[config.mk]
export PLATFORM = asap7
export DESIGN_NAME = bcd_conv_seq
export DESIGN_NICKNAME = d
export VERILOG_FILES = /design/src/rtl/bcd_conv_pkg.sv /design/src/rtl/dd_digit_cell.sv /design/src/rtl/bcd_conv_seq.sv
export SDC_FILE = /design/constraint.sdc
export NUM_CORES = 1
export LEC_CHECK = 0
export ABC_AREA = 1
export BUFFER_PORTS_ARGS = -buffer_cell BUFx3_ASAP7_75t_R
export CAP_MARGIN = 20
export CORE_ASPECT_RATIO = 0.8
export CORE_UTILIZATION = 65
export CORNER = BC
export CTS_BUF_LIST = BUFx4_ASAP7_75t_R
export DETAILED_ROUTE_END_ITERATION = 7
export PLACE_DENSITY = 0.89
export RECOVER_POWER = 100
export SLEW_MARGIN = 25
export SYNTH_ARGS = -nofsm -noshare
export SYNTH_HDL_FRONTEND = slang
export SYNTH_HIERARCHICAL = 1
export SYNTH_MINIMUM_KEEP_SIZE = 0
export SYNTH_SLANG_ARGS = --single-unit
[constraint.sdc]
# times in ps, capacitances in fF
create_clock -name clk -period 520 [get_ports clk]
set_input_delay 0 -clock clk [delete_from_list [all_inputs] [get_ports clk]]
set_output_delay 0 -clock clk [all_outputs]
set_load 2 [all_outputs]
[src/rtl/bcd_conv_pkg.sv]
// rtl/bcd_conv_pkg.sv - shared constants and helpers for the sequential binary-to-BCD converter
package bcd_conv_pkg;

    // FSM encoding
    localparam logic [1:0] ST_IDLE  = 2'd0;
    localparam logic [1:0] ST_SHIFT = 2'd1;
    localparam logic [1:0] ST_DONE  = 2'd2;

    // Double-dabble correction: any digit of 5 or more gets 3 added before the shift
    localparam logic [3:0] ADD3_THRESH = 4'd5;
    localparam logic [3:0] ADD3_VAL    = 4'd3;

    // 4-bit add-3 correction, no carry out of the nibble
    function automatic logic [3:0] add3_fix(input logic [3:0] d);
        return (d >= ADD3_THRESH) ? (d + ADD3_VAL) : d;
    endfunction

endpackage

[src/rtl/dd_digit_cell.sv]
// rtl/dd_digit_cell.sv - one BCD digit of the double-dabble shift chain
module dd_digit_cell
    import bcd_conv_pkg::*;
(
    input  logic       clk,
    input  logic       rst_n,
    input  logic       clear,
    input  logic       shift_en,
    input  logic       shift_in,
    output logic [3:0] digit_next,
    output logic       shift_out
);

    logic [3:0] digit_q;
    logic [3:0] adj;

    // Correct then shift: the corrected MSB leaves towards the next digit
    always_comb begin
        adj        = add3_fix(digit_q);
        shift_out  = adj[3];
        digit_next = {adj[2:0], shift_in};
    end

    // Digit register: cleared on a new conversion, advanced on every shift cycle
    always_ff @(posedge clk or negedge rst_n) begin
        if (!rst_n) begin
            digit_q <= 4'd0;
        end else if (clear) begin
            digit_q <= 4'd0;
        end else if (shift_en) begin
            digit_q <= digit_next;
        end
    end

endmodule

[src/rtl/bcd_conv_seq.sv]
// rtl/bcd_conv_seq.sv - sequential binary-to-BCD converter, one bit per clock, with handshake and blanking mask
module bcd_conv_seq
    import bcd_conv_pkg::*;
#(
    parameter int BIN_WIDTH  = 8,
    parameter int BCD_DIGITS = 3
) (
    input  logic                    clk,
    input  logic                    rst_n,
    input  logic                    in_valid,
    output logic                    in_ready,
    input  logic [BIN_WIDTH-1:0]    bin,
    output logic                    out_valid,
    input  logic                    out_ready,
    output logic [4*BCD_DIGITS-1:0] bcd,
    output logic                    overflow,
    output logic [BCD_DIGITS-1:0]   lz_mask
);

    localparam int CNT_W = $clog2(BIN_WIDTH + 1);

    logic [1:0]              state;
    logic [CNT_W-1:0]        cnt;
    logic [BIN_WIDTH-1:0]    sr;
    logic [BCD_DIGITS:0]     chain;
    logic [4*BCD_DIGITS-1:0] bcd_next;
    logic [BCD_DIGITS-1:0]   lz_next;
    logic                    accept;
    logic                    shifting;
    logic                    last_shift;
    logic                    run_zero;

    assign accept     = (state == ST_IDLE) && in_valid;
    assign shifting   = (state == ST_SHIFT);
    assign last_shift = shifting && (cnt == '0);
    assign in_ready   = (state == ST_IDLE);
    assign out_valid  = (state == ST_DONE);

    // Binary MSB feeds the ones digit; the top digit's carry-out is the overflow bit
    assign chain[0] = sr[BIN_WIDTH-1];

    genvar d;
    generate
        for (d = 0; d < BCD_DIGITS; d++) begin : g_digit
            dd_digit_cell u_cell (
                .clk        (clk),
                .rst_n      (rst_n),
                .clear      (accept),
                .shift_en   (shifting),
                .shift_in   (chain[d]),
                .digit_next (bcd_next[4*d +: 4]),
                .shift_out  (chain[d+1])
            );
        end
    endgenerate

    // Leading-zero mask from the final digits: digit d blanks when it and all above are zero
    always_comb begin
        lz_next  = '0;
        run_zero = 1'b1;
        for (int i = BCD_DIGITS - 1; i >= 1; i--) begin
            run_zero   = run_zero && (bcd_next[4*i +: 4] == 4'd0);
            lz_next[i] = run_zero;
        end
    end

    // Control FSM: IDLE -> SHIFT (BIN_WIDTH cycles) -> DONE -> IDLE
    always_ff @(posedge clk or negedge rst_n) begin
        if (!rst_n) begin
            state <= ST_IDLE;
        end else begin
            case (state)
                ST_IDLE:  if (in_valid)   state <= ST_SHIFT;
                ST_SHIFT: if (cnt == '0)  state <= ST_DONE;
                ST_DONE:  if (out_ready)  state <= ST_IDLE;
                default:                  state <= ST_IDLE;
            endcase
        end
    end

    // Shift register, bit counter and sticky overflow for the conversion in flight
    always_ff @(posedge clk or negedge rst_n) begin
        if (!rst_n) begin
            sr       <= '0;
            cnt      <= '0;
            overflow <= 1'b0;
        end else if (accept) begin
            sr       <= bin;
            cnt      <= CNT_W'(BIN_WIDTH - 1);
            overflow <= 1'b0;
        end else if (shifting) begin
            sr  <= sr << 1;
            cnt <= cnt - 1'b1;
            if (chain[BCD_DIGITS]) begin
                overflow <= 1'b1;
            end
        end
    end

    // Result registers: captured on the last shift so they hold until the next result
    always_ff @(posedge clk or negedge rst_n) begin
        if (!rst_n) begin
            bcd     <= '0;
            lz_mask <= '0;
        end else if (last_shift) begin
            bcd     <= bcd_next;
            lz_mask <= lz_next;
        end
    end

endmodule
[asap7_excerpts/config.mk]
# From asap7/config.mk (excerpt)
# The design's config.mk overrides what is set with ?=.
export DONT_USE_CELLS          = *x1p*_ASAP7* *xp*_ASAP7*
export DONT_USE_CELLS          += SDF* ICG*
export IO_PLACER_H             ?= M4
export IO_PLACER_V             ?= M5
export MIN_ROUTING_LAYER       ?= M2
export MIN_CLK_ROUTING_LAYER   ?= M4
export MAX_ROUTING_LAYER       ?= M7
[asap7_excerpts/tech.lef]
# From asap7/lef/asap7_tech_1x_201209.lef (excerpt)
LAYER M2
  TYPE ROUTING ;
  DIRECTION HORIZONTAL ;
  WIDTH 0.018 ;
  PITCH 0.045 0.036 ;
END M2
LAYER M3
  TYPE ROUTING ;
  DIRECTION VERTICAL ;
  PITCH 0.036 ;
  WIDTH 0.018 ;
END M3
LAYER M4
  TYPE ROUTING ;
  DIRECTION HORIZONTAL ;
  PITCH 0.048 ;
  WIDTH 0.024 ;
END M4
LAYER M5
  TYPE ROUTING ;
  DIRECTION VERTICAL ;
  PITCH 0.048 ;
  WIDTH 0.024 ;
END M5
LAYER M6
  TYPE ROUTING ;
  DIRECTION HORIZONTAL ;
  PITCH 0.064 ;
  WIDTH 0.032 ;
END M6
LAYER M7
  TYPE ROUTING ;
  DIRECTION VERTICAL ;
  PITCH 0.064 ;
  WIDTH 0.032 ;
  TYPE ROUTING ;
  DIRECTION VERTICAL ;
END M7
# From asap7/lef/asap7sc7p5t_28_R_1x_220121a.lef (excerpt)
SITE asap7sc7p5t
  CLASS CORE ;
  SIZE 0.054 BY 0.270 ;
END asap7sc7p5t
[asap7_excerpts/setRC.tcl]
# From asap7/setRC.tcl (excerpt)
# Resistance in kohm and capacitance in fF, per um of wire. Final timing uses extracted values instead.
set_layer_rc -layer M2 -resistance 4.62311E-02 -capacitance 1.84542E-01
set_layer_rc -layer M3 -resistance 3.63251E-02 -capacitance 1.53955E-01
set_layer_rc -layer M4 -resistance 2.03083E-02 -capacitance 1.89434E-01
set_layer_rc -layer M5 -resistance 1.93005E-02 -capacitance 1.71593E-01
set_layer_rc -layer M6 -resistance 1.18619E-02 -capacitance 1.76146E-01
set_layer_rc -layer M7 -resistance 1.25311E-02 -capacitance 1.47030E-01
set_wire_rc -signal -resistance 3.23151E-02 -capacitance 1.73323E-01
set_wire_rc -clock -resistance 5.13971E-02 -capacitance 1.44549E-01
[asap7_excerpts/cells.lib]
/* Excerpt of the cell library that the flow read, with its values unchanged. It holds, for a
   selection of cell families, the type with the most instances after synthesis of run 1. Some cells
   of the worst setup path after layout of run 1 are included. Delay tables are given for some arcs
   of that path. The other tables are samples, cut to their first index points. Units and nominal
   conditions, the same in each file, are given once. Other cells, attributes and tables are
   omitted. */
/* asap7/lib/NLDM/asap7sc7p5t_AO_RVT_FF_nldm_211120.lib.gz */
library (asap7sc7p5t_AO_RVT_FF_nldm_211120) {
  delay_model : table_lookup;
  capacitive_load_unit (1,ff);
  leakage_power_unit : "1pW";
  time_unit : "1ps";
  voltage_unit : "1V";
  input_threshold_pct_fall : 50;
  input_threshold_pct_rise : 50;
  nom_temperature : 0;
  nom_voltage : 0.77;
  output_threshold_pct_fall : 50;
  output_threshold_pct_rise : 50;
  slew_lower_threshold_pct_fall : 10;
  slew_lower_threshold_pct_rise : 10;
  slew_upper_threshold_pct_fall : 90;
  slew_upper_threshold_pct_rise : 90;
  operating_conditions (PVT_0P77V_0C) {
    process : 1;
    temperature : 0;
    voltage : 0.77;
  }
  cell (AOI21x1_ASAP7_75t_R) {
    area : 0.11664;
    leakage_power () {
      value : 80.7926;
    }
    pin (Y) {
      direction : output;
      function : "(!A1 * !B) + (!A2 * !B)";
    }
    pin (A1) {
      direction : input;
      capacitance : 1.23979;
    }
    pin (A2) {
      direction : input;
      capacitance : 1.08977;
    }
    pin (B) {
      direction : input;
      capacitance : 1.24162;
    }
  }
}
/* asap7/lib/NLDM/asap7sc7p5t_INVBUF_RVT_FF_nldm_220122.lib.gz */
library (asap7sc7p5t_INVBUF_RVT_FF_nldm_211120) {
  cell (INVx1_ASAP7_75t_R) {
    area : 0.04374;
    leakage_power () {
      value : 32.6162;
    }
    pin (Y) {
      direction : output;
      function : "!A";
    }
    pin (A) {
      direction : input;
      capacitance : 0.683716;
    }
  }
}
/* asap7/lib/NLDM/asap7sc7p5t_SIMPLE_RVT_FF_nldm_211120.lib.gz */
library (asap7sc7p5t_SIMPLE_RVT_FF_nldm_250407) {
  lu_table_template (delay_template_7x7) {
    variable_1 : input_net_transition;
    variable_2 : total_output_net_capacitance;
  }
  cell (NAND2x1_ASAP7_75t_R) {
    area : 0.08748;
    cell_leakage_power : 73.0228;
    leakage_power () {
      value : 73.0228;
    }
    pin (Y) {
      direction : output;
      function : "(!A) + (!B)";
      timing () {
        related_pin : "A";
        timing_sense : negative_unate;
        timing_type : combinational;
        cell_rise (delay_template_7x7) {
          index_1 ("5, 10, 20, 40, 80, 160, 320");
          index_2 ("0.72, 1.44, 2.88, 5.76, 11.52, 23.04, 46.08");
          values ( \
            "7.75494, 9.7572, 13.6493, 21.2951, 36.4812, 66.7706, 127.311", \
            "9.39398, 11.4082, 15.3268, 23.0008, 38.2052, 68.507, 129.047", \
            "12.2943, 14.6909, 18.764, 26.4519, 41.6977, 72.0438, 132.584", \
            "16.4925, 19.5726, 24.8797, 33.49, 48.736, 79.0879, 139.679", \
            "22.6271, 26.6672, 33.6571, 44.9163, 62.784, 93.2773, 153.858", \
            "31.9254, 37.2873, 46.4897, 61.2265, 84.8613, 121.191, 182.38", \
            "47.13, 54.009, 65.6682, 85.2453, 116.418, 164.373, 238.201" \
          );
        }
      }
    }
    pin (A) {
      direction : input;
      capacitance : 1.07898;
    }
    pin (B) {
      direction : input;
      capacitance : 1.08055;
    }
  }
  cell (NOR2x1_ASAP7_75t_R) {
    area : 0.08748;
    cell_leakage_power : 45.8729;
    leakage_power () {
      value : 45.8729;
    }
    pin (Y) {
      direction : output;
      function : "(!A * !B)";
    }
    pin (A) {
      direction : input;
      capacitance : 1.08944;
    }
    pin (B) {
      direction : input;
      capacitance : 1.10419;
    }
  }
}
/* asap7/lib/NLDM/asap7sc7p5t_SEQ_RVT_FF_nldm_220123.lib */
library (asap7sc7p5t_SEQ_RVT_FF_nldm_220123) {
  lu_table_template (delay_template_7x7) {
    variable_1 : input_net_transition;
    variable_2 : total_output_net_capacitance;
  }
  power_lut_template (passive_power_template_7x1) {
    variable_1 : input_transition_time;
  }
  cell (DFFASRHQNx1_ASAP7_75t_R) {
    area : 0.37908;
    leakage_power () {
      value : 190.671;
    }
    pin (QN) {
      direction : output;
      function : "IQN";
      timing () {
        related_pin : "CLK";
        timing_sense : non_unate;
        timing_type : rising_edge;
        cell_fall (delay_template_7x7) {
          index_1 ("5, 10, 20, 40, 80, 160, 320");
          index_2 ("0.72, 1.44, 2.88, 5.76, 11.52, 23.04, 46.08");
          values ( \
            "36.5224, 40.4407, 46.7566, 56.3899, 71.9257, 99.6584, 153.253", \
            "38.0546, 41.9779, 48.2945, 57.9249, 73.4601, 101.169, 154.744", \
            "40.8568, 44.7739, 51.0991, 60.73, 76.2625, 103.966, 157.508", \
            "45.0069, 48.9207, 55.2367, 64.8754, 80.4174, 108.155, 161.747", \
            "50.5199, 54.4289, 60.7485, 70.3828, 85.9414, 113.695, 167.257", \
            "57.7569, 61.6462, 67.9493, 77.5765, 93.1119, 120.851, 174.49", \
            "66.8251, 70.6945, 76.9778, 86.5942, 102.135, 129.85, 183.41" \
          );
        }
      }
    }
    pin (CLK) {
      direction : input;
      capacitance : 0.503152;
      internal_power () {
        when : "(!D * !RESETN * !SETN * !QN)";
        rise_power (passive_power_template_7x1) {
          index_1 ("5, 10, 20");
          values ( \
            "0.3345, 0.32966, 0.324972" \
          );
        }
      }
    }
    pin (D) {
      direction : input;
      capacitance : 0.623429;
    }
    pin (RESETN) {
      direction : input;
      capacitance : 0.802909;
    }
    pin (SETN) {
      direction : input;
      capacitance : 1.16446;
    }
    ff (IQN,IQNN) {
      clear : "!SETN";
      clocked_on : "CLK";
      next_state : "!D";
      preset : "!RESETN";
    }
  }
}
The excerpt's cells in the synthesized netlist of run 1.
Instances and area: NAND2x1 (number 61, area 5.336 µm²); INVx1 (number 50, area 2.187 µm²); DFFASRHQNx1 (number 41, area 15.542 µm²); NOR2x1 (number 20, area 1.750 µm²); AOI21x1 (number 17, area 1.983 µm²); types not in the excerpt (22) (number 84, area 10.075 µm²); all cells (number 273, area 36.873 µm²).

Worst setup path after layout of run 1, arc by arc. Extracted parasitics: loads include the wires, and delays are computed at the effective capacitance, not at the whole load.

Kind: reg2reg. Clock arrival at the launching flip-flop: 40.7 ps.

Arc by arc: DFFASRHQNx1 (pins CLK -> QN, edge in and out rise -> fall, input wire delay 0.0 ps, input transition 17.0 ps, fanout 7, load capacitance 9.32 fF, arc delay 69.0 ps, output arrival 109.7 ps); INVx4 (pins A -> Y, edge in and out fall -> rise, input wire delay 0.9 ps, input transition 60.6 ps, fanout 1, load capacitance 1.20 fF, arc delay 10.3 ps, output arrival 120.9 ps); NOR2x1 (pins B -> Y, edge in and out rise -> fall, input wire delay 0.1 ps, input transition 12.4 ps, fanout 11, load capacitance 11.40 fF, arc delay 31.9 ps, output arrival 152.9 ps); NAND2x1 (pins A -> Y, edge in and out fall -> rise, input wire delay 3.1 ps, input transition 68.5 ps, fanout 15, load capacitance 30.28 fF, arc delay 103.8 ps, output arrival 259.8 ps); NAND2x1 (pins B -> Y, edge in and out rise -> fall, input wire delay 9.6 ps, input transition 202.7 ps, fanout 1, load capacitance 1.27 fF, arc delay 15.7 ps, output arrival 285.0 ps); NAND2x1 (pins A -> Y, edge in and out fall -> rise, input wire delay 0.1 ps, input transition 33.4 ps, fanout 1, load capacitance 0.75 fF, arc delay 15.2 ps, output arrival 300.4 ps).

Arrival: 300.4 ps. Required time: 548.0 ps. Setup slack: 247.6 ps.

==> impl_results.md, run 1 <==
* Status: finished, violations left
* Violated checks: hold timing
* Total power at approximately 760 uW
* Max Cap Violations at 0
* Routing usage on M4 at roughly 3.2%
* Die Area at 91.0 um^2
* Worst EP required at roughly 550 ps
* FILL cells at 257
* Core Util, Final at between 80% and 90%
* Peak supply drop at 3.90 mV
* Routed wire length at about 610 um
* Clk_skew at about 2.8 ps
* Pin count of the biggest net entering global routing at 42
* Overall Global Routing Usage at 8.64%
* Initial core utilization at around two thirds
* Worst reg2reg path startpoint: state[1]$_DFFE_PN0P_
* Reg2reg end: lz_mask[1]$_DFFE_PN0P_
* CP Launch Type: flop
* Worst reg2reg path depth at 5
* Crit-path max FO at 15
* Remaining global-route overflow at 0
* PwrDens at between 15,000 and 20,000 nW/um^2
* Clk sinks at roughly 40
* Clock root buffer: BUFx4
* Max-slew headroom at 36.6%
* M2 Use GR at between 10% and 20%
* DR pass1 iterations at 4
* Core box area at roughly 54 um^2
* Setup violations, final at 0
* Global Route M3 Usage at a little under a fifth
* Worst reg2reg setup slack at between 200 and 250 ps
* Least-Margin Pin Slew at just over 200 ps
* Seq cells post-synth at a little over 40
* Total CTS buffers at 5
* CTS tree: done
* Final cell count without fillers at 421
* Post-synthesis sequential area ratio at about 42%
* First-pass GRT wire length at slightly above 1000 um
* Most frequent cells in the layout: NAND2x1 (63), BUFx2 (55), INVx1 (50)
* Avg WL per Cell at 1.46 um
* CP Capture Type: flop
* Final Cell Area at between 40 and 50 um^2
* Lkg Pwr at 0.0221 uW
* Post-CTS resize count at 0
* Pins Over Slew Limit at 0
* Number of global-route vias before repair at between 2,000 and 2,500
* Clk Latency, worst-skew pair at roughly 42 ps
* Routability cong. at between 0.5 and 0.6
* Clk buf depth at 2
* Avg Synthesized Cell Area at 0.135 um^2
* Clock power share at a little under 9%
* DRC viols at 0
* Post-route ant nets at 0
* Fin crit period at about 270 ps
* RSZ-0062 raised after global routing: no
* Crit path arrival time at about 300 ps
* Syn. warnings at 35
* Initial drt markers at 24
* I/O Buffers at 28
* Most common cell after layout, fill and taps aside: NAND2x1
* Die H at approximately 8.7 um
* Final hold slack at -1.82 ps
* Setup TNS at 0 ps
* Area growth syn-to-layout at 19.8%
* Top Usage Layer GRT: M3
* Clk slew on worst S/H paths at 19 ps
* Internal Power at between 400 and 500 uW
* Cells after Synth at around 270
* Die width at approximately 10 um
* Fin. Hold Viols at 4
* Crit path launch: state[1]$_DFFE_PN0P_
* Std cell rows at 24
* Area of the multi-input gates at about 17 um^2
* Inserted Diodes at 0
* Crit Path Class: flop to flop
* Final worst-path cycle share at between 50% and 60%
* Via density at approximately 5.8
* Post-synthesis instance area at between 30 and 40 um^2
* Switching Share at 46.3%
* NetSw at about 350 uW
* Nets@finish at 385
* Share of cells above drive strength 1 at 30.6%
* Unique cell type count in the Yosys netlist at 27
* Instance area after placement at 41.4 um^2
* Flip-flop and latch area at about 16 um^2
* FMAX at between 3000 and 4000 MHz
* H-tree depth at 2
* HP Class: input pin to asynchronous set/reset pin
* CP endpoint: lz_mask[1]$_DFFE_PN0P_
* IO Pins at 30
* DP HPWL at about 420 um
* Flop pwr share at between 30% and 40%
* Share of total power in combinational logic at 60.4%
* DP Cell Count at between 300 and 400
* Vias post-DR at between 2,000 and 2,500
final cells by class:
type / count / area share [%]
clock buffers: 6 / 1.39
repair buffers: 65 / 11.1
inverters: 55 / 5.67
multi-input cells: 163 / 39.3
flip-flops and latches: 41 / 35.2
well taps: 48 / 3.17
clock inverters: 1 / 0.132
tie cells: 42 / 4.16
per-stage QoR:
step,worst slack (ps),hold slack [ps]
after floorplan,343,-16.9
after global placement,306,14.0
after detailed placement,303,13.9
after CTS,300,0.758
after global routing,242,1.69
final,248,-1.82
registers in the layout, summed over array words and instances, names as in the netlist:
name	count
bcd	12
cnt	4
g_digit.u_cell/digit_q	12
lz_mask	2
overflow	1
sr	8
state	2
worst min path at each step:
| stage | slack [ps] | depth (start not counted) | to |
|---|---|---|---|
| after detailed placement | 14 | 3 | sr[2]$_DFFE_PN0P_ |
| after CTS | 0.8 | 4 | state[0]$_DFFE_PN0P_ |
| final | -2 | 3 | g_digit[0].u_cell/digit_q[2]$_DFFE_PN0P_ |
| after global placement | 14 | 3 | sr[3]$_DFFE_PN0P_ |
| after global routing | 2 | 4 | cnt[0]$_DFFE_PN0P_ |
| after floorplan | -17 | 0 | bcd[0]$_DFFE_PN0P_ |
synthesized netlist by cell type, drive strengths merged:
library cell | count | area share (%)
BUF | 9 | 2.6
TIELO | 1 | 0.12
XOR2 | 6 | 2.6
OA21 | 3 | 0.83
OR2 | 1 | 0.24
NAND3 | 3 | 1.3
DFFASRHQN | 41 | 42
NAND2 | 82 | 23
INV | 55 | 6.8
NOR2 | 21 | 5.1
XNOR2 | 1 | 0.43
AO21 | 5 | 1.3
AND2 | 4 | 0.95
AOI21 | 17 | 5.4
AND3 | 1 | 0.24
AO22 | 5 | 1.8
OAI21 | 13 | 4.1
TIEHI | 4 | 0.47
NOR3 | 1 | 0.79
metal layers:
metal	routed length, um	vias up
M6	0	0
M7	0	-
M4	44	21
M5	16	0
M2	219	1328
M3	333	133
M1	-	959
power by group through the flow:
stage	combinational, uW	clock [uW]	sequential [uW]
finish	457	65.8	234
global route	476	68.5	238
CTS	468	65.9	234
detailed placement	440	0	238
global placement	434	0	236
floorplan	387	0	231
kinds of logic (layout without fill, tap and decap cells):
| family | count (synthesis) | in the layout | share of synthesized area, % |
|---|---|---|---|
| and+or+nand+nor | 113 | 113 | 31.4 |
| AOI/OAI and AO/OA | 43 | 43 | 13.4 |
| buffers and inverters | 64 | 127 | 9.37 |
| xor gates and xnor gates | 7 | 7 | 3.04 |
| DFF | 41 | 41 | 42.2 |
| other | 5 | 42 | 0.593 |
critical path, cell delays in order, from the launching register on:
cell	delay [ps]
DFFASRHQNx1	69
INVx4	10
NOR2x1	32
NAND2x1	104
NAND2x1	16
NAND2x1	15
what timing repair did:
item | CTS | global route
setup endpoints to repair | 0 | 0
hold buffers | 37 | 0
setup buffers | 0 | 0
endpoints found under the hold margin | 55 | 0
Power figures use the tool's default switching activity.
==> run 2, diff against run 1 <==
--- a/config.mk
+++ b/config.mk
@@ -5,15 +5,15 @@
 export SDC_FILE = /design/constraint.sdc
 export NUM_CORES = 1
 export LEC_CHECK = 0
-export ABC_AREA = 1
+export ABC_AREA = 0
 export BUFFER_PORTS_ARGS = -buffer_cell BUFx3_ASAP7_75t_R
 export CAP_MARGIN = 20
 export CORE_ASPECT_RATIO = 0.8
-export CORE_UTILIZATION = 65
+export CORE_UTILIZATION = 60
 export CORNER = BC
 export CTS_BUF_LIST = BUFx4_ASAP7_75t_R
 export DETAILED_ROUTE_END_ITERATION = 7
-export PLACE_DENSITY = 0.89
+export PLACE_DENSITY = 0.84
 export RECOVER_POWER = 100
 export SLEW_MARGIN = 25
 export SYNTH_ARGS = -nofsm -noshare
==> constraint.sdc (replaced) <==
# times in ps, capacitances in fF
create_clock -name clk -period 285 [get_ports clk]
set_input_delay 0 -clock clk [delete_from_list [all_inputs] [get_ports clk]]
set_output_delay 0 -clock clk [all_outputs]
set_load 2 [all_outputs]
==> run 2 against run 1 <==
  * The run now ends clean
  * Critical path depth shrank 1
  * Die area grew 3.2%
  * Combinational power grew 32%
  * Maximum frequency grew 20%
  * Clock skew shrank 0.53 ps
  * Area after synthesis shrank 4.0%
  * Routed wire length grew 11%
  * Power grew 55%
  * Non-clock buffer count shrank 4
  * Synthesized cell count shrank 9.9%
  * Critical path type unchanged
  * Largest power group unchanged
==> impl_results.md, run 2 <==
* H-tree depth at 2
* M3 wire len at approximately 350 um
* Top Layer Used: M5
* DRC viols at 0
* Vias post-DR at approximately 2,600
* Reg2reg end: bcd[1]$_DFFE_PN0P_
* Nets@finish at approximately 340
* I/O Buffers at 28
* Overall Global Routing Usage at 9.18%
* Crit path arrival time at 257 ps
* Worst reg2reg path depth at 4
* FMAX at between 4000 and 5000 MHz
* Status: completed
* Peak supply drop at roughly 6.4 mV
* CP Cell Sequence: INVx2, BUFx2, NAND3x1, AO21x2
* HP Class: input pin to asynchronous set/reset pin
* First-pass GRT wire length at 1070 um
* Post-CTS resize count at 0
* Syn. warnings at 35
* Cells after Synth at ~250
* Routed wire length at 678 um
* Clk slew on worst S/H paths at 18 ps
* DR pass1 iterations at 3
* CP Launch Type: flop
* M4 routed WL at between 60 and 70 um
* Seq cells post-synth at 41
* M2 wire length at between 200 and 250 um
* CTS tree: done
* Lkg Pwr at approximately 0.019 uW
* Fin. Hold Viols at 0
* Clk buf depth at 2
* Fin crit period at about 230 ps
* Max Cap Violations at 0
* Worst reg2reg path startpoint: state[0]$_DFFE_PN0P_
* RSZ-0062 raised after global routing: no
* Biggest regs: bcd (12), g_digit.u_cell/digit_q (12), sr (8)
* Total CTS buffers at 5
* Area growth syn-to-layout at 15.3%
* Total stage count of the critical path at 4
* Post-route ant nets at 0
* Commonest cells in the netlist: DFFASRHQNx1 (41), INVx1 (35), AO21x1 (31)
* Synth Flop Type: DFFASRHQNx1
* Core Util, Final at 70.9%
* Post-CTS Setup Inserts at 0
* Crit Path Class: flop to flop
* Final cell count without fillers at 377
* Largest area contributor in the netlist: DFFASRHQNx1
* Post-synthesis instance area at ~35 um^2
* Most numerous cell in the Yosys netlist: DFFASRHQNx1
* CP endpoint: bcd[1]$_DFFE_PN0P_
* Setup violations, final at 0
* Avg Synthesized Cell Area at around 0.14 um^2
* Share of cells above drive strength 1 at ~34%
* Initial core utilization at between 60% and 70%
* DP HPWL at between 400 and 500 um
* Crit path largest cell delay at a little under 70 ps
* Post-synthesis sequential area ratio at 43.9%
* Inserted Diodes at 0
* Pins Over Slew Limit at 0
* Ys async rst share at 100%
* Worst EP required at approximately 310 ps
* CP max-delay cell: NAND3x1
* Clk Latency, worst-skew pair at approximately 43 ps
* Crit path launch: state[0]$_DFFE_PN0P_
* Clock root buffer: BUFx4
* Top cell type's share of synthesized area at about 44%
* Top cells by area, synth: DFFASRHQNx1 (44%), AO21x1 (7.7%), BUFx6f (5.4%)
* Clk sinks at 41
* Routability cong. at ~0.57
* Std cell rows at 25
* Most frequent cells in the layout: BUFx2 (49), DFFASRHQNx1 (41), TIEHIx1 (41)
* Max-slew headroom at about 59%
* Worst reg2reg setup slack at 57 ps
* CP Capture Type: flop
* Initial drt markers at approximately 90
* FILL cells at between 200 and 300
* Crit-path max FO at 28
* Die H at between 8 and 9 um
* Avg WL per Cell at around 1.8 um
* Core box area at approximately 58 um^2
* IO Pins at 30
* Die width at 10.6 um
* Least-Margin Pin Slew at 131 ps
* Pin count of the biggest net entering global routing at 42
* CTS Hold Buffers Added at 30
* Number of global-route vias before repair at about 2,300
* Via density at slightly below 7
* DP Cell Count at about 340
* Delay-heaviest family, CP: simple AND/OR/NAND/NOR gates
* Final worst-path cycle share at about four fifths
* PwrDens at about 29,000 nW/um^2
* Unique cell type count in the Yosys netlist at 32
* WP buf/inv at 2
* Clk_skew at 2.27 ps
* Remaining global-route overflow at 0
* Most common cell after layout, fill and taps aside: BUFx2
* Die Area at 93.9 um^2
* Setup TNS at 0 ps
[run 2: cell types whose count changed after synthesis, sizes merged, moves of 4 or more]
cell | before | now
AND4 | 0 | 15
AO21 | 5 | 38
AO22 | 5 | 0
AO32 | 0 | 8
AOI21 | 17 | 4
BUF | 9 | 25
INV | 55 | 36
NAND2 | 82 | 15
NOR2 | 21 | 7
OA211 | 0 | 6
OR3 | 0 | 4
[run 2: how the worst min path moves through the flow]
stage | endpoint | slack (ps) | startpoint
2_1_floorplan | bcd[0]$_DFFE_PN0P_ | -17 | rst_n
3_3_place_gp | sr[0]$_DFFE_PN0P_ | 14 | bin[0]
3_5_place_dp | sr[0]$_DFFE_PN0P_ | 14 | bin[0]
4_1_cts | sr[0]$_DFFE_PN0P_ | 3 | bin[0]
5_1_grt | g_digit[1].u_cell/digit_q[0]$_DFFE_PN0P_ | 3 | rst_n
6_report | g_digit[1].u_cell/digit_q[0]$_DFFE_PN0P_ | 2 | rst_n
[run 2: cell type report]
class | count | area [um^2] | share of cell area [%]
sequential | 41 | 15.5 | 38.1
multi-input combinational | 139 | 15.0 | 36.8
timing repair buffer | 61 | 4.62 | 11.3
tie | 42 | 1.84 | 4.50
inverter | 36 | 1.59 | 3.89
tap | 50 | 1.46 | 3.57
clock buffer | 6 | 0.612 | 1.50
clock inverter | 2 | 0.131 | 0.321
[run 2: metrics by stage]
| stage | hold WS [ps] | setup slack (ps) | instance area, um^2 | total power (uW) |
|---|---|---|---|---|
| detailed placement | 14.2 | 74.4 | 38.3 | 1030 |
| CTS | 2.93 | 71.9 | 41.2 | 1180 |
| global route | 3.39 | 53.2 | 40.8 | 1210 |
| floorplan | -16.9 | 88.4 | 37.0 | 998 |
| global placement | 14.1 | 82.2 | 38.3 | 1020 |
| finish | 1.93 | 57.2 | 40.8 | 1170 |
[run 2: cell families after synthesis]
kind of cell	share of synthesized area, %
AND/OR/NAND/NOR	17.0
XOR/XNOR	1.36
flip-flops	43.9
other	0.618
AO/OA/AOI/OAI	24.5
buffers and inverters	12.7
[run 2: tightest hold or removal path, stage by stage]
cell and delay [ps]:
BUFx2 10, BUFx2 11, BUFx2 53
[run 2: routing by layer]
layer  global-route usage, %  up-vias
M5                      3.16        0
M4                      2.82       24
M1                         -      948
M2                      19.9     1396
M6                         0        0
M3                      18.9      191
M7                         0        -
[run 2: power by group]
part           internal (uW)  switching, uW  leakage, uW
registers                321            119      0.00452
logic                    305            301       0.0139
clock network           53.4           74.5     0.000538
total                    679            494       0.0189
==> run 3, diff against run 2 <==
--- a/config.mk
+++ b/config.mk
@@ -9,11 +9,11 @@
 export BUFFER_PORTS_ARGS = -buffer_cell BUFx3_ASAP7_75t_R
 export CAP_MARGIN = 20
 export CORE_ASPECT_RATIO = 0.8
-export CORE_UTILIZATION = 60
+export CORE_UTILIZATION = 55
 export CORNER = BC
 export CTS_BUF_LIST = BUFx4_ASAP7_75t_R
 export DETAILED_ROUTE_END_ITERATION = 7
-export PLACE_DENSITY = 0.84
+export PLACE_DENSITY = 0.81
 export RECOVER_POWER = 100
 export SLEW_MARGIN = 25
 export SYNTH_ARGS = -nofsm -noshare
==> constraint.sdc (replaced) <==
# times in ps, capacitances in fF
create_clock -name clk -period 190 [get_ports clk]
set_input_delay 0 -clock clk [delete_from_list [all_inputs] [get_ports clk]]
set_output_delay 0 -clock clk [all_outputs]
set_load 2 [all_outputs]
==> run 3 against run 2 <==
  * The run now ends with hold timing unresolved
  * Design area is 4.5% higher
  * Combinational power rose by 79%
  * Sequential power rose by 30%
  * Worst hold slack worse by 3.2 ps
  * Maximum frequency is 22% higher
  * Setup slack got worse by 53 ps
==> impl_results.md, run 3 (synthesis gave the netlist of run 2 again) <==
* Status: finished, violations left
* Violated checks: hold timing
* HP Class: input pin to asynchronous set/reset pin
* Share of cells above drive strength 1 at a little under two fifths
* Core Util, Final at about 68%
* M3 wire len at between 300 and 400 um
* Via density at ~6.4
* Post-route ant nets at 0
* Die Area at between 100 and 150 um^2
* Die width at approximately 11 um
* Routability cong. at between 0.5 and 0.6
* Biggest regs: bcd (12), g_digit.u_cell/digit_q (12), sr (8)
* M4 routed WL at between 60 and 70 um
* I/O Buffers at 28
* FILL cells at approximately 330
* Most frequent cells in the layout: BUFx2 (50), DFFASRHQNx1 (41), TIEHIx1 (41)
* Reg2reg end: lz_mask[1]$_DFFE_PN0P_
* Fin. Hold Viols at 4
* M2 wire length at ~240 um
* Max Cap Violations at 0
* Routed wire length at approximately 670 um
* Crit path largest cell delay at ~50 ps
* Worst reg2reg setup slack at 4 ps
* DR pass1 iterations at 4
* Std cell rows at 26
* Number of global-route vias before repair at about 2,400
* CP Capture Type: flop
* Worst EP required at 220 ps
* CP Cell Sequence: BUFx3, NOR2x1, AO21x1, OR4x1, OR5x1, OAI21x1
* Pin count of the biggest net entering global routing at between 40 and 50
* Total CTS buffers at 5
* Avg WL per Cell at between 1.5 and 2 um
* Final hold slack at -1.30 ps
* DRC viols at 0
* Remaining global-route overflow at 0
* Routing usage on M4 at 2.15%
* Max-slew headroom at between 50% and 60%
* FMAX at about 5400 MHz
* Final worst-path cycle share at between 90% and 100%
* Die H at 9.18 um
* Pins Over Slew Limit at 0
* Crit Path Class: flop to flop
* Most common cell after layout, fill and taps aside: BUFx2
* IO Pins at 30
* Fin crit period at 186 ps
* Area growth syn-to-layout at 20.5%
* CP Launch Type: flop
* Core box area at between 60 and 70 um^2
* Clk buf depth at 2
* Worst reg2reg path startpoint: g_digit[2].u_cell/digit_q[0]$_DFFE_PN0P_
* Total stage count of the critical path at 6
* Peak supply drop at 9.81 mV
* Worst reg2reg path depth at 6
* Crit path arrival time at about 220 ps
* Inserted Diodes at 0
* Lkg Pwr at around 0.021 uW
* Overall Global Routing Usage at roughly 8.2%
* Flip-flop and latch area at 15.5 um^2
* Initial drt markers at 90
* Clk slew on worst S/H paths at between 15 and 20 ps
* Top Usage Layer GRT: M2
* Clock root buffer: BUFx4
* Initial core utilization at between 50% and 60%
* CTS tree: done
* Crit-path max FO at 6
* PwrDens at 43,000 nW/um^2
* Delay-heaviest family, CP: simple AND/OR/NAND/NOR gates
* WP buf/inv at 1
* Vias post-DR at around 2,600
* Setup violations, final at 0
* First-pass GRT wire length at 1080 um
* H-tree depth at 2
* DP HPWL at between 400 and 500 um
* Clk sinks at between 40 and 50
* Total power at ~1800 uW
* Least-Margin Pin Slew at around 140 ps
* Nets@finish at approximately 360
* Clk_skew at 2.60 ps
* Area of the multi-input gates at about 15 um^2
* M2 Use GR at a little under a fifth
* CP max-delay cell: DFFASRHQNx1
* Global Route M3 Usage at between 10% and 20%
* Clk Latency, worst-skew pair at ~42 ps
## run 3: cell count changes in the layout (fill, tap and decap cells not counted), sizes merged
cell	change
BUF	+18
INV	+1
## run 3: timing repair
| item | 4_1_cts | 5_1_grt |
|---|---|---|
| hold endpoints to repair | 50 | 0 |
| endpoints found under the setup margin | 0 | 2 |
| resized for setup | 0 | 1 |
| setup buffers | 0 | 5 |
| hold buffers | 30 | 0 |
## run 3: how the worst max path moves through the flow
stage	start	to	slack, ps
global route	g_digit[2].u_cell/digit_q[2]$_DFFE_PN0P_	lz_mask[1]$_DFFE_PN0P_	-0.2
CTS	state[1]$_DFFE_PN0P_	out_valid	1
detailed placement	g_digit[2].u_cell/digit_q[3]$_DFFE_PN0P_	lz_mask[1]$_DFFE_PN0P_	2
floorplan	state[0]$_DFFE_PN0P_	g_digit[0].u_cell/digit_q[1]$_DFFE_PN0P_	-7
global placement	g_digit[2].u_cell/digit_q[0]$_DFFE_PN0P_	lz_mask[1]$_DFFE_PN0P_	8
finish	g_digit[2].u_cell/digit_q[0]$_DFFE_PN0P_	lz_mask[1]$_DFFE_PN0P_	4
## run 3: layer usage
metal,part of all wire [%],vias up
M1,-,985
M2,36,1366
M3,51,179
M4,10,21
M5,2.7,0
M6,0,0
M7,0,-
## run 3: power breakdown
group / internal, uW / switching (uW) / leakage (uW)
logic: 520 / 557 / 0.0157
registers: 481 / 91.7 / 0.00452
clock network: 71.2 / 114 / 0.000527
total: 1070 / 763 / 0.0208
## run 3: worst register-to-register path, delay by kind of cell, from the launching register on
family,cells,stage delay (ps)
AND/OR/NAND/NOR,3,74
flip-flops,1,50
AO/OA/AOI/OAI,2,29
buffers and inverters,1,21
## run 3: per-stage QoR
step / TNS (ps) / hold WS (ps) / worst slack, ps / instance area [um^2] / cells
3_5_place_dp: 0 / 14.0 / 2.06 / 39.6 / 355
4_1_cts: 0 / 2.48 / 1.18 / 42.5 / 393
6_report: 0 / -1.30 / 3.71 / 42.7 / 398
5_1_grt: -0.152 / 3.88 / -0.152 / 42.7 / 398
3_3_place_gp: 0 / 13.8 / 8.41 / 39.6 / 355
2_1_floorplan: -20.0 / -16.9 / -6.63 / 37.0 / 283
## run 3: layout make-up
cell class | count | share of cell area [%]
tap | 52 | 3.55
inverter | 36 | 3.72
clock inverter | 3 | 0.512
multi-input combinational | 139 | 35.5
clock buffer | 5 | 1.20
timing repair buffer | 80 | 14.8
sequential | 41 | 36.4
tie | 42 | 4.30
